## config.mk

```make
export PLATFORM = ihp-sg13g2
export DESIGN_NAME = mem_port_arbiter_flat
export DESIGN_NICKNAME = d
export VERILOG_FILES = /design/src/rtl/mem_port_arbiter_if.sv /design/src/rtl/mem_port_arbiter.sv /design/src/flat_wrapper.sv
export SDC_FILE = /design/constraint.sdc
export NUM_CORES = 1
export LEC_CHECK = 0
export ABC_AREA = 0
export BUFFER_PORTS_ARGS = -buffer_cell sg13g2_buf_2
export CAP_MARGIN = 20
export CELL_PAD_IN_SITES_DETAIL_PLACEMENT = 1
export CELL_PAD_IN_SITES_GLOBAL_PLACEMENT = 1
export CORE_UTILIZATION = 41
export CTS_CLUSTER_DIAMETER = 120
export DETAILED_ROUTE_END_ITERATION = 8
export PLACE_DENSITY = 0.88
export SYNTH_ARGS = -nofsm -noshare
export SYNTH_HDL_FRONTEND = slang
export SYNTH_SLANG_ARGS = --single-unit
```

## constraint.sdc

```tcl
create_clock -name clk -period 5.45 [get_ports clk]
set_input_delay 1.09 -clock clk [delete_from_list [all_inputs] [get_ports clk]]
set_output_delay 1.09 -clock clk [all_outputs]
set_load 0.005 [all_outputs]
```

## src/rtl/mem_port_arbiter_if.sv

```systemverilog
// Request/response and memory-side signals of the two-port memory arbiter.
// Slave modport is the arbiter; master modport is the requesters plus memory.
// Port 0 is instruction fetch, port 1 is load/store.
interface mem_port_arbiter_if #(parameter int N = 32);
    logic          req0;
    logic          req1;
    logic          we0;
    logic          we1;
    logic [31:0]   adr0;
    logic [31:0]   adr1;
    logic [N-1:0]  wdata0;
    logic [N-1:0]  wdata1;
    logic          ack0;
    logic          ack1;
    logic [N-1:0]  rdata0;
    logic [N-1:0]  rdata1;
    logic          busy;
    logic [31:0]   memAdr;
    logic [N-1:0]  writeData;
    logic          memWrite;
    logic [N-1:0]  readData;

    modport slave (
        input  req0, req1, we0, we1, adr0, adr1, wdata0, wdata1, readData,
        output ack0, ack1, rdata0, rdata1, busy, memAdr, writeData, memWrite
    );

    modport master (
        output req0, req1, we0, we1, adr0, adr1, wdata0, wdata1, readData,
        input  ack0, ack1, rdata0, rdata1, busy, memAdr, writeData, memWrite
    );
endinterface

```

## src/rtl/mem_port_arbiter.sv

```systemverilog
// Round-robin arbiter sharing one data memory between fetch (port 0) and load/store (port 1).
// Latency: request sampled at edge k, memory access in cycle k+1, ack pulse in cycle k+2.
// Backpressure: requesters hold req until ack; losing port simply waits, one access per 3 cycles.
module mem_port_arbiter #(
    parameter int N = 32
) (
    input  logic               clk,
    input  logic               rst,
    mem_port_arbiter_if.slave  bus
);

    typedef enum logic [1:0] {IDLE, SERVE, DONE} state_t;

    state_t        state_q;
    logic          sel_q;       // index of the port being served
    logic          last_q;      // port granted most recently
    logic          we_q;
    logic [31:0]   adr_q;
    logic [N-1:0]  wdata_q;
    logic [N-1:0]  rdata0_q;
    logic [N-1:0]  rdata1_q;
    logic          ack0_q;
    logic          ack1_q;
    logic          busy_q;
    logic          win_d;

    // Winner: a lone requester wins; on a tie the port not granted last time wins.
    always_comb begin
        win_d = bus.req1;
        if (bus.req0 && bus.req1) begin
            win_d = ~last_q;
        end
    end

    // Control FSM with latched request and registered outputs.
    always_ff @(posedge clk or posedge rst) begin
        if (rst) begin
            state_q  <= IDLE;
            sel_q    <= 1'b0;
            last_q   <= 1'b1;
            we_q     <= 1'b0;
            adr_q    <= '0;
            wdata_q  <= '0;
            rdata0_q <= '0;
            rdata1_q <= '0;
            ack0_q   <= 1'b0;
            ack1_q   <= 1'b0;
            busy_q   <= 1'b0;
        end else begin
            case (state_q)
                IDLE: begin
                    if (bus.req0 || bus.req1) begin
                        sel_q   <= win_d;
                        last_q  <= win_d;
                        we_q    <= win_d ? bus.we1    : bus.we0;
                        adr_q   <= win_d ? bus.adr1   : bus.adr0;
                        wdata_q <= win_d ? bus.wdata1 : bus.wdata0;
                        busy_q  <= 1'b1;
                        state_q <= SERVE;
                    end
                end
                SERVE: begin
                    // Reads capture the memory word as SERVE ends; writes leave rdata alone.
                    if (!we_q) begin
                        if (sel_q) begin
                            rdata1_q <= bus.readData;
                        end else begin
                            rdata0_q <= bus.readData;
                        end
                    end
                    ack0_q  <= ~sel_q;
                    ack1_q  <= sel_q;
                    state_q <= DONE;
                end
                DONE: begin
                    // Requests are ignored here so a held req is re-sampled only in IDLE.
                    ack0_q  <= 1'b0;
                    ack1_q  <= 1'b0;
                    busy_q  <= 1'b0;
                    state_q <= IDLE;
                end
                default: begin
                    ack0_q  <= 1'b0;
                    ack1_q  <= 1'b0;
                    busy_q  <= 1'b0;
                    state_q <= IDLE;
                end
            endcase
        end
    end

    // Write enable is combinational so an asynchronous reset kills it immediately.
    assign bus.memWrite  = (state_q == SERVE) && we_q;
    assign bus.memAdr    = adr_q;
    assign bus.writeData = wdata_q;
    assign bus.ack0      = ack0_q;
    assign bus.ack1      = ack1_q;
    assign bus.rdata0    = rdata0_q;
    assign bus.rdata1    = rdata1_q;
    assign bus.busy      = busy_q;

endmodule
```

## src/flat_wrapper.sv

```systemverilog
// flat-port wrapper written by rule: the top's interface ports become plain ports
module mem_port_arbiter_flat 
#(
    parameter int N = 32
)
  (clk, rst, bus_req0, bus_req1, bus_we0, bus_we1, bus_adr0, bus_adr1, bus_wdata0, bus_wdata1, bus_readData, bus_ack0, bus_ack1, bus_rdata0, bus_rdata1, bus_busy, bus_memAdr, bus_writeData, bus_memWrite);
  mem_port_arbiter_if #(.N(N)) bus_i ();
  input  logic clk;
  input  logic rst;
  input wire logic [$bits(bus_i.req0)-1:0] bus_req0;
  input wire logic [$bits(bus_i.req1)-1:0] bus_req1;
  input wire logic [$bits(bus_i.we0)-1:0] bus_we0;
  input wire logic [$bits(bus_i.we1)-1:0] bus_we1;
  input wire logic [$bits(bus_i.adr0)-1:0] bus_adr0;
  input wire logic [$bits(bus_i.adr1)-1:0] bus_adr1;
  input wire logic [$bits(bus_i.wdata0)-1:0] bus_wdata0;
  input wire logic [$bits(bus_i.wdata1)-1:0] bus_wdata1;
  input wire logic [$bits(bus_i.readData)-1:0] bus_readData;
  output wire logic [$bits(bus_i.ack0)-1:0] bus_ack0;
  output wire logic [$bits(bus_i.ack1)-1:0] bus_ack1;
  output wire logic [$bits(bus_i.rdata0)-1:0] bus_rdata0;
  output wire logic [$bits(bus_i.rdata1)-1:0] bus_rdata1;
  output wire logic [$bits(bus_i.busy)-1:0] bus_busy;
  output wire logic [$bits(bus_i.memAdr)-1:0] bus_memAdr;
  output wire logic [$bits(bus_i.writeData)-1:0] bus_writeData;
  output wire logic [$bits(bus_i.memWrite)-1:0] bus_memWrite;
  assign bus_i.req0 = bus_req0;
  assign bus_i.req1 = bus_req1;
  assign bus_i.we0 = bus_we0;
  assign bus_i.we1 = bus_we1;
  assign bus_i.adr0 = bus_adr0;
  assign bus_i.adr1 = bus_adr1;
  assign bus_i.wdata0 = bus_wdata0;
  assign bus_i.wdata1 = bus_wdata1;
  assign bus_i.readData = bus_readData;
  assign bus_ack0 = bus_i.ack0;
  assign bus_ack1 = bus_i.ack1;
  assign bus_rdata0 = bus_i.rdata0;
  assign bus_rdata1 = bus_i.rdata1;
  assign bus_busy = bus_i.busy;
  assign bus_memAdr = bus_i.memAdr;
  assign bus_writeData = bus_i.writeData;
  assign bus_memWrite = bus_i.memWrite;
  mem_port_arbiter #(.N(N)) u_core (.clk(clk), .rst(rst), .bus(bus_i));
endmodule
```

# == After elaboration in Yosys (flattened, before gate mapping) ==
# Index checks and enable logic that the tools add are counted.
# totals
reg_bits,136
input_bits,166
out_inout_bits,132
word_cells,35
# classes
eq_ne,2
mux,10
bitwise,4
n_reduce_logical,8
# ops
op,n
2-to-1 mux 32 bit,2
case mux 1 bit (2 select lines),3
AND reduction 3 bit,2
inverter 1 bit,4
case mux 2 bit (2 select lines),1
AND reduction 2 bit,2
2-to-1 mux 1 bit,3
equality test 2 x 1 -> 1 bit (second input constant),1
logical AND 1 bit,2
zero test 2 bit,1
2-to-1 mux 2 bit,1
inequality test 2 x 1 -> 1 bit (second input constant),1
logical OR 1 bit,1

# == Depth between registers and ports, before layout ==
# Gate-level depths: netlist (run 1).
# depth
word_depth,3
depth_mapped,7
mapped_depth_nobuf,3

# == Worst setup path after synthesis (run 1) ==
# No wires, ideal clock.
# synth_path
path_kind,input to register
from,input bus_req0
to,"register u_core.adr_q[31], in the netlist u_core.bus.memAdr[31]"
setup_time_ns,0.122
t_arrival_ns,1.668
required_ns,5.328
path_slack_ns,3.660
stages,6
n_path_buf,3
path_cell_list,buf_2 > nand2b_1 > buf_4 > buf_1 > nand4_1 > nand3_1
# synth_between
elab_chain_cells,3
elab_cells_between_ends,5
classes_between,mux: 2; reduce/logical: 3
# synth_lines
item,line_no,source
"start, declared",flat_wrapper.sv:10,input wire logic [$bits(bus_i.req0)-1:0] bus_req0;
logical AND 1 bit,mem_port_arbiter.sv:30,if (bus.req0 && bus.req1) begin
2-to-1 mux 1 bit,mem_port_arbiter.sv:30,
2-to-1 mux 32 bit,mem_port_arbiter.sv:56,adr_q <= win_d ? bus.adr1 : bus.adr0;
"end signal, assigned",mem_port_arbiter.sv:56,
"end, declared",mem_port_arbiter.sv:18,logic [31:0] adr_q;
# Parallel ways exist; a longest one is shown, timed or not.
# A chain may end at the register's enable or synchronous reset.

==> impl_metrics.toml, run 1 <==
[placement]
gp_congestion = 0.6183
dp_hpwl_mm = 26.59
port_buffers = 297

[drt]
wl_per_cell_um = 35.26
dr_wl_metal4_um = 875
drt-metal2-wl_mm = 16.73
vias = 5961
routed-wl-metal3_mm = 15.83
top_layer_used = "Metal4"
dr.pass1.iters = 4
ant_nets = 0
avgViaCountPerCell = 6.288
drc = 0
drt_iter0_drc = 357
wl_mm = 33.43

[synthesis]
netlist_area_um2 = 11280
syn_avg_cell_area_um2 = 20.37
ys_seq_area_share_pct = 59.04
ys.flop_type = "dfrbpq_1"
yosysWarnings = 1
synth_top_cell_by_area = "dfrbpq_1"
yosysTopAreaCellShare_pct = 59.04
syn_inst = 554
syn_nets = 720
synthTopCellsByArea = "dfrbpq_1, nand4_1, mux2_1, o21ai_1, nand3_1"
ys_seq_elements = 136
yosys.cell_types.count = 22

[grt]
grt_max_degree = 17
antenna_found_initial = 0
grt_pass1_vias = 6552
grt_pass1_wl_mm = 49.38
grt_use_total_pct = 10.84
overflow = 0

[timing]
fin_worst_skew_ns = 0.004450
min_period_ns = 2.184
finalMaxSlewViolations = 0
hold_violations = 0
timing.fmax_mhz = 457.9
maxSlewHeadroom_pct = 80.16
rsz0062_at_grt = "false"
worst_slew_pin_slew_ns = 0.4974
drv_fanout = 1
tns_ns = 0
setup_viol = 0
fin_crit_sh_pct = 40.07

[die]
dieArea_um2 = 40360
design.core.area_um2 = 26920
fp.dieH_um = 200.9
initial_core_util_pct = 41.92
num_rows = 43
tapCellCount = 0
boundaryPins = 298
fp.dieW_um = 200.9

[clocking]
cts_num_sinks = 136
max-clock-path-buffers = 3
clk_latency_ns = 0.37
cts_resized = 0
h-tree-depth = 5
holdBufCountCts = 0
cts_tree = "built"
ctsRootBufferMaster = "buf_8"
postCtsSetupBuffers = 0
clk_pin_slew_ns = 0.03
cts-buffers-inserted = 49

[status]
status = "complete, but fails checks"
failed_checks = "max-fanout violations"

[pwr]
leakagePower_nw = 729.7
power_w = 0.004712
irDropWorstVdd_uv = 4746
power_density_nw_per_um2 = 300.6

[worst_setup_path]
arrival_ns = 2.37
start_kind = "primary input"
cp.buffers_inverters = 7
path_cells = "buf_2 -> inv_1 -> buf_1 -> buf_1 -> buf_1 -> buf_1 -> buf_1"
crit_type = "in2async"
crit_fanout = 8
critical-path-top-delay-family = "buffers and inverters"
crit_start = "rst"
max_stage_delay_ns = 0.25
required_ns = 5.64
end_kind = "asynchronous set/reset pin"
timing.rr.start = "u_core.state_q[1]"
cpMaxStageDelayCell = "buf_1"
path_common_cell = "buf_1"

[layout]
nets = 1108
antenna_cells = 0
drive_above_1_share_pct = 36.92
layout-area-overhead-vs-synth_pct = 38.91

[hold_path]
holdCritPathClass = "reg2reg"
hold_start = "u_core.bus.ack1"

[run]
drv_cap = 0
## final timing paths
check / to / slack, ns / depth (start not counted)
worst max-delay path: u_core.bus.memAdr[5] / 3.27 / 7
worst min-delay path: u_core.bus.ack1 / 0.31 / 2
min in group asynchronous: u_core.bus.rdata1[17] / 0.99 / 2
max in group clk: u_core.bus.writeData[21] / 3.32 / 8
worst max register to register: u_core.bus.writeData[6] / 3.54 / 9
worst min register to register: u_core.bus.ack1 / 0.31 / 2
## layout make-up
type | count | area [um^2]
Clock buffer | 49 | 1504
Clock inverter | 8 | 43.55
Fill cell | 1729 | 11240
Inverter | 4 | 23.59
Timing Repair Buffer | 405 | 3478
Sequential cell | 136 | 6662
Multi-Input combinational cell | 346 | 3963
## report_power, final
part | total [W] | switching, W | internal, W
clock | 0.00124 | 0.000364 | 0.000873
combinational | 0.00125 | 0.000634 | 0.000614
sequential | 0.00223 | 0.000191 | 0.00203
## sequential cells by signal, indices dropped and copies added (netlist names)
name	cells
u_core.we_q	1
u_core.bus.rdata1	32
u_core.state_q	2
u_core.sel_q	1
u_core.bus.writeData	32
u_core.bus.ack1	1
u_core.bus.ack0	1
u_core.bus.memAdr	32
u_core.last_q	1
u_core.bus.rdata0	32
u_core.bus.busy	1
## cell usage in the layout (no fill, tap or decap), drive strengths merged
cell type and n:
nor2 3, nand3 67, nand4 130, dfrbpq 136, buf 454, nor4 1
nand3b 1, mux2 64, nand2 5, nand2b 2, a21oi 2, or2 1
o21ai 68, nor2b 1, and2 1, inv 12
## cells by family (layout without fill, tap and decap cells)
group | after synthesis | after routing | synth area share (%)
multiplexers | 64 | 64 | 10.31
AND/OR/NAND/NOR | 212 | 212 | 19.18
buffers and inverters | 72 | 466 | 5.837
AO/OA/AOI/OAI | 70 | 70 | 5.628
flip-flops | 136 | 136 | 59.04
## metrics by stage
step	cell area (um^2)	worst slack (ns)	hold WS, ns	cells	util, %
final	15670	3.266	0.3069	948	58.23
after CTS	15670	3.239	0.3073	948	58.23
after floorplan	11280	1.830	0.2747	554	-
after global routing	15670	3.177	0.3243	948	58.23
after global placement	14130	2.937	0.2999	891	52.48
after detailed placement	14130	2.868	0.2992	891	52.48
## cells in the mapped netlist, types with 2 or more instances
cell type  number
nand4_1       130
buf_1          40
nor2_1          2
a21oi_1         2
nand3_1        67
mux2_1         63
inv_1           3
dfrbpq_1      136
o21ai_1        68
buf_4           6
buf_2          18
nand2_1         5
buf_8           4
nand2b_1        2
## metal layers
metal   GRT usage, %  vias to the layer above
Metal5             0                        -
Metal4        0.1881                        0
Metal3         18.08                      146
Metal2         25.86                     2810
Metal1             -                     3005
## worst reg2reg max path, stage by stage, from the launching register on
cell and delay, ns:
dfrbpq_1 0.23, nor2_1 0.22, buf_1 0.20, buf_1 0.19
buf_1 0.21, buf_1 0.17, buf_1 0.14, buf_1 0.18
nand4_1 0.17, nand3_1 0.08
Note: power is estimated with default switching activity, not from simulation.
==> inputs of run 2 (changes only) <==
CORE_UTILIZATION = 38   (was 41)
PLACE_DENSITY = 0.82   (was 0.88)
clock period = 2.1 ns   (was 5.45 ns; I/O delays follow)
==> impl_metrics.toml, run 2 (same netlist as run 1, synthesis figures left out) <==
[status]
status = "complete, but fails checks"
failed_checks = "max-fanout violations"

[die]
fp.dieH_um = 207.3
boundaryPins = 298
design.core.area_um2 = 29230
tapCellCount = 0
num_rows = 45
dieArea_um2 = 42980
fp.dieW_um = 207.3
initial_core_util_pct = 38.60

[worst_setup_path]
r2r_slack_ns = 0.72
crit_end = "bus_memWrite"
crit_start = "u_core.state_q[0]"
arrival_ns = 0.97
path_cells = "nor2b_1 -> and2_1 -> buf_2"
required_ns = 1.68
start_kind = "flop"
end_kind = "primary output"
cpMaxStageDelayCell = "dfrbpq_1"
crit_fanout = 6
ff2ff_path_depth = 4
crit_type = "reg2out"
max_stage_delay_ns = 0.23
r2r-end = "u_core.bus.rdata0[24]"
timing.rr.start = "u_core.state_q[0]"

[layout]
multi_input_area_um2 = 3963
antenna_cells = 0
final_common_cell = "buf_2"
drive_above_1_share_pct = 37.28
fin_util_pct = 54.05
nets = 1123
regArea_um2 = 6662
layout-area-overhead-vs-synth_pct = 40.02
final_cell_area_um2 = 15800
final_cell_mix = "buf_2, dfrbpq_1, nand4_1, buf_1, o21ai_1"
fillCellCount = 1908

[pwr]
irDropWorstVdd_uv = 8490
power_density_nw_per_um2 = 776.7
p_clk_share_pct = 26.3
cell_internal_pwr_w = 0.009171
switching_share_pct = 25.25
p_seq_share_pct = 46.9
power_switching_w = 0.003099
leakagePower_nw = 872.4
power_w = 0.01227
p_comb_share_pct = 26.8

[grt]
grt_pass1_vias = 6688
grt_use_total_pct = 10.38
overflow = 0
grt_pass1_wl_mm = 50.61
grt_max_degree = 17
antenna_found_initial = 0

[timing]
finalMaxSlewViolations = 0
min_period_ns = 1.391
maxSlewHeadroom_pct = 81.09
whs_ns = 0.2443
tns_ns = 0
drv_fanout = 1
hold_violations = 0
rsz0062_at_grt = "false"
fin_worst_skew_ns = 0.006615
setup_viol = 0
timing.fmax_mhz = 718.9
worst_slew_pin_slew_ns = 0.4741
fin_crit_sh_pct = 66.24

[clocking]
holdBufCountCts = 0
postCtsSetupBuffers = 0
clk_pin_slew_ns = 0.02
ctsRootBufferMaster = "buf_8"
cts_num_sinks = 136
cts-buffers-inserted = 49
cts_tree = "built"
max-clock-path-buffers = 3
cts_resized = 0
clk_latency_ns = 0.37
h-tree-depth = 5

[hold_path]
hold_path_depth = 3
hold_start = "bus_wdata0[9]"
holdCritPathClass = "in2reg"

[drt]
drc = 0
wl_mm = 34.38
ant_nets = 0
vias = 6117
avgViaCountPerCell = 6.352
drt_iter0_drc = 294
dr.pass1.iters = 4
wl_per_cell_um = 35.70

[placement]
dpl_cell_area_um2 = 14250
dp_hpwl_mm = 27.16
port_buffers = 297
gp_congestion = 0.5845

[run]
drv_cap = 0
==> run 2: cell types whose count changed in the layout (fill, tap and decap cells not counted) <==
cell | before | now
buf_1 | 108 | 115
inv_2 | 1 | 2
buf_2 | 297 | 305
inv_1 | 11 | 10
==> run 2: layout make-up <==
cell class,instances,share of cell area [%]
multi-input cells,346,25.08
flip-flops and latches,136,42.17
clock buffers,49,9.520
repair buffers,420,22.80
clock inverters,8,0.2756
inverters,4,0.1608
==> run 2: through the flow <==
stage / std cells / setup WS [ns]
floorplan: 554 / 0.2847
global placement: 906 / 0.6348
detailed placement: 906 / 0.5899
CTS: 963 / 0.7041
global route: 963 / 0.5968
finish: 963 / 0.7090
==> run 2: worst min-delay path by stage <==
stage                                          end  slack, ns
final                      u_core.bus.writeData[9]       0.24
after global routing          u_core.bus.rdata0[5]       0.23
after CTS                 u_core.bus.writeData[21]       0.22
after detailed placement           u_core.bus.busy       0.29
after global placement             u_core.bus.busy       0.28
after floorplan                    u_core.bus.busy       0.27
==> run 2: power groups by stage <==
stage | clock network, W | logic [W] | registers (W)
2_1_floorplan | 0 | 0.00170 | 0.00569
3_5_place_dp | 0 | 0.00328 | 0.00577
6_report | 0.00322 | 0.00329 | 0.00576
5_1_grt | 0.00337 | 0.00361 | 0.00586
4_1_cts | 0.00325 | 0.00332 | 0.00577
3_3_place_gp | 0 | 0.00321 | 0.00572
==> run 2: routing by layer <==
layer,GRT usage [%],up-vias,wire length [um]
Metal5,0,-,20
Metal4,0.1967,8,478
Metal3,16.81,103,15680
Metal2,25.34,2968,18200
Metal1,-,3038,-
==> run 2: critical path, delay by kind of cell (launching register included) <==
kind	cells	cell delay, ns
flip-flops	1	0.23
buffers and inverters	1	0.09
AND/OR/NAND/NOR	2	0.30
==> inputs of run 3 (changes only) <==
ABC_AREA = 1   (was 0)
CORE_UTILIZATION = 34   (was 38)
PLACE_DENSITY = 0.79   (was 0.82)
clock period = 1.2 ns   (was 2.1 ns; I/O delays follow)
==> impl_metrics.toml, run 3 <==
[status]
status = "complete, but fails checks"
failed_checks = "max-fanout violations"

[synthesis]
synth_common_cells = "dfrbpq_1, nand2_1, nand3_1, o21ai_1, nand4_1"
synth_most_common_cell = "dfrbpq_1"
syn_nets = 806
syn_inst = 640
netlist_area_um2 = 11340
ys_seq_area_share_pct = 58.73
ys_seq_elements = 136
synth_top_cell_by_area = "dfrbpq_1"
yosysTopAreaCellShare_pct = 58.73
ys.flop_type = "dfrbpq_1"
yosysWarnings = 1
synthTopCellsByArea = "dfrbpq_1, nand3_1, nand2_1, nand4_1, o21ai_1"
yosys.cell_types.count = 19
syn_avg_cell_area_um2 = 17.72

[grt]
grt_use_total_pct = 9.280
metal3_usage_pct = 13.28
grt_pass1_vias = 6652
antenna_found_initial = 0
metal2_usage_pct = 25.15
grt_pass1_wl_mm = 49.76
grtUsagemetal4_pct = 0.02783
grt_max_degree = 17
busiest_layer = "Metal2"
overflow = 0

[timing]
whs_ns = 0.06522
fin_worst_skew_ns = 0.005379
finalMaxSlewViolations = 0
timing.fmax_mhz = 903.3
hold_violations = 0
maxSlewHeadroom_pct = 90.33
fin_crit_sh_pct = 92.26
tns_ns = 0
worst_slew_pin_slew_ns = 0.2425
drv_fanout = 1
rsz0062_at_grt = "false"
min_period_ns = 1.107
setup_viol = 0

[layout]
drive_above_1_share_pct = 37.89
layout-area-overhead-vs-synth_pct = 41.20
antenna_cells = 0
fin_util_pct = 49.56
final_cell_area_um2 = 16020
final_cell_mix = "buf_2, dfrbpq_1, nand2_1, nand3_1, buf_1"
final_common_cell = "buf_2"
nets = 1229
fillCellCount = 2254

[die]
fp.dieW_um = 217.7
dieArea_um2 = 47370
design.core.area_um2 = 32320
fp.dieH_um = 217.7
num_rows = 47
tapCellCount = 0
initial_core_util_pct = 35.10
boundaryPins = 298

[drt]
drc = 0
drt_iter0_drc = 291
dr.pass1.iters = 4
vias = 6301
avgViaCountPerCell = 5.894
ant_nets = 0
wl_mm = 33.50
wl_per_cell_um = 31.34

[worst_setup_path]
path_cells = "inv_4 -> nand2_2 -> nor2_2 -> buf_4 -> buf_2 -> buf_1 -> nand3_1 -> nand3_1"
max_stage_delay_ns = 0.20
crit_type = "reg2reg"
crit_fanout = 7
cpMaxStageDelayCell = "dfrbpq_1"
start_kind = "flop"
end_kind = "flop"
required_ns = 1.44
path_common_cell = "nand3_1"
arrival_ns = 1.35

[hold_path]
holdCritPathClass = "in2reg"

[placement]
gp_congestion = 0.5643
dp_hpwl_mm = 27.48
dpl_cell_area_um2 = 14430
port_buffers = 297

[clocking]
max-clock-path-buffers = 3
clk_latency_ns = 0.37
cts_tree = "built"
cts_num_sinks = 136
h-tree-depth = 5
cts-buffers-inserted = 49
clk_pin_slew_ns = 0.03
ctsRootBufferMaster = "buf_8"

[pwr]
power_density_nw_per_um2 = 1340
power_w = 0.02146
irDropWorstVdd_uv = 32010
leakagePower_nw = 1033

[run]
drv_cap = 0
run 3: metal layers:
layer   share of wire (%)  wire length, um
Metal2                 58            19370
Metal5                  0                0
Metal3                 40            13440
Metal4                2.1              695
run 3: final cells by class:
cell class	count	area (um^2)	share of cell area (%)
timing repair buffer	430	3970	24.78
inverter	39	239.5	1.495
sequential	136	6664	41.61
clock buffer	49	1504	9.391
multi-input combinational	407	3596	22.45
clock inverter	8	43.55	0.2719
run 3: path summary, 6_finish.rpt:
path	from	end	slack, ns	cells past startpoint
setup reg to reg	u_core.state_q[0]	u_core.bus.memAdr[22]	0.09	8
max in group asynchronous	rst	u_core.bus.rdata1[13]	0.67	4
min in group asynchronous	rst	u_core.bus.writeData[4]	0.12	2
hold / removal	bus_wdata0[31]	u_core.bus.writeData[31]	0.07	3
setup / recovery	u_core.state_q[0]	u_core.bus.memAdr[22]	0.09	8
hold reg to reg	u_core.bus.rdata0[6]	u_core.bus.rdata0[6]	0.29	2
run 3: worst max-delay path, delay by kind of cell (launching register included):
kind / cells / cell delay [ns]
buffers and inverters: 4 / 0.46
DFF: 1 / 0.20
and+or+nand+nor: 4 / 0.32
run 3: kinds of logic after synthesis:
logic type / after synthesis / synth area share (%)
AOI/OAI and AO/OA: 69 / 5.582
buffers and inverters: 97 / 9.565
DFF: 136 / 58.73
and+or+nand+nor: 338 / 26.12
run 3: timing repair:
item | 4_1_cts | 5_1_grt
gates cloned | 0 | 0
setup buffers | 1 | 0
hold buffers | 0 | 0
setup endpoints to repair | 37 | 25
pin swaps | 1 | 0
resized for setup | 3 | 6
run 3: power breakdown:
part	total, W	switching (W)	internal [W]
Combinational	0.00581	0.00304	0.00276
Sequential	0.0100	0.000776	0.00924
Clock	0.00564	0.00167	0.00397
run 3: through the flow:
stage	instances	setup WS (ns)
after floorplan	640	0.1606
after global placement	1010	0.08117
after detailed placement	1011	-0.1653
after CTS	1069	0.04068
after global routing	1069	0.02519
final	1069	0.09291
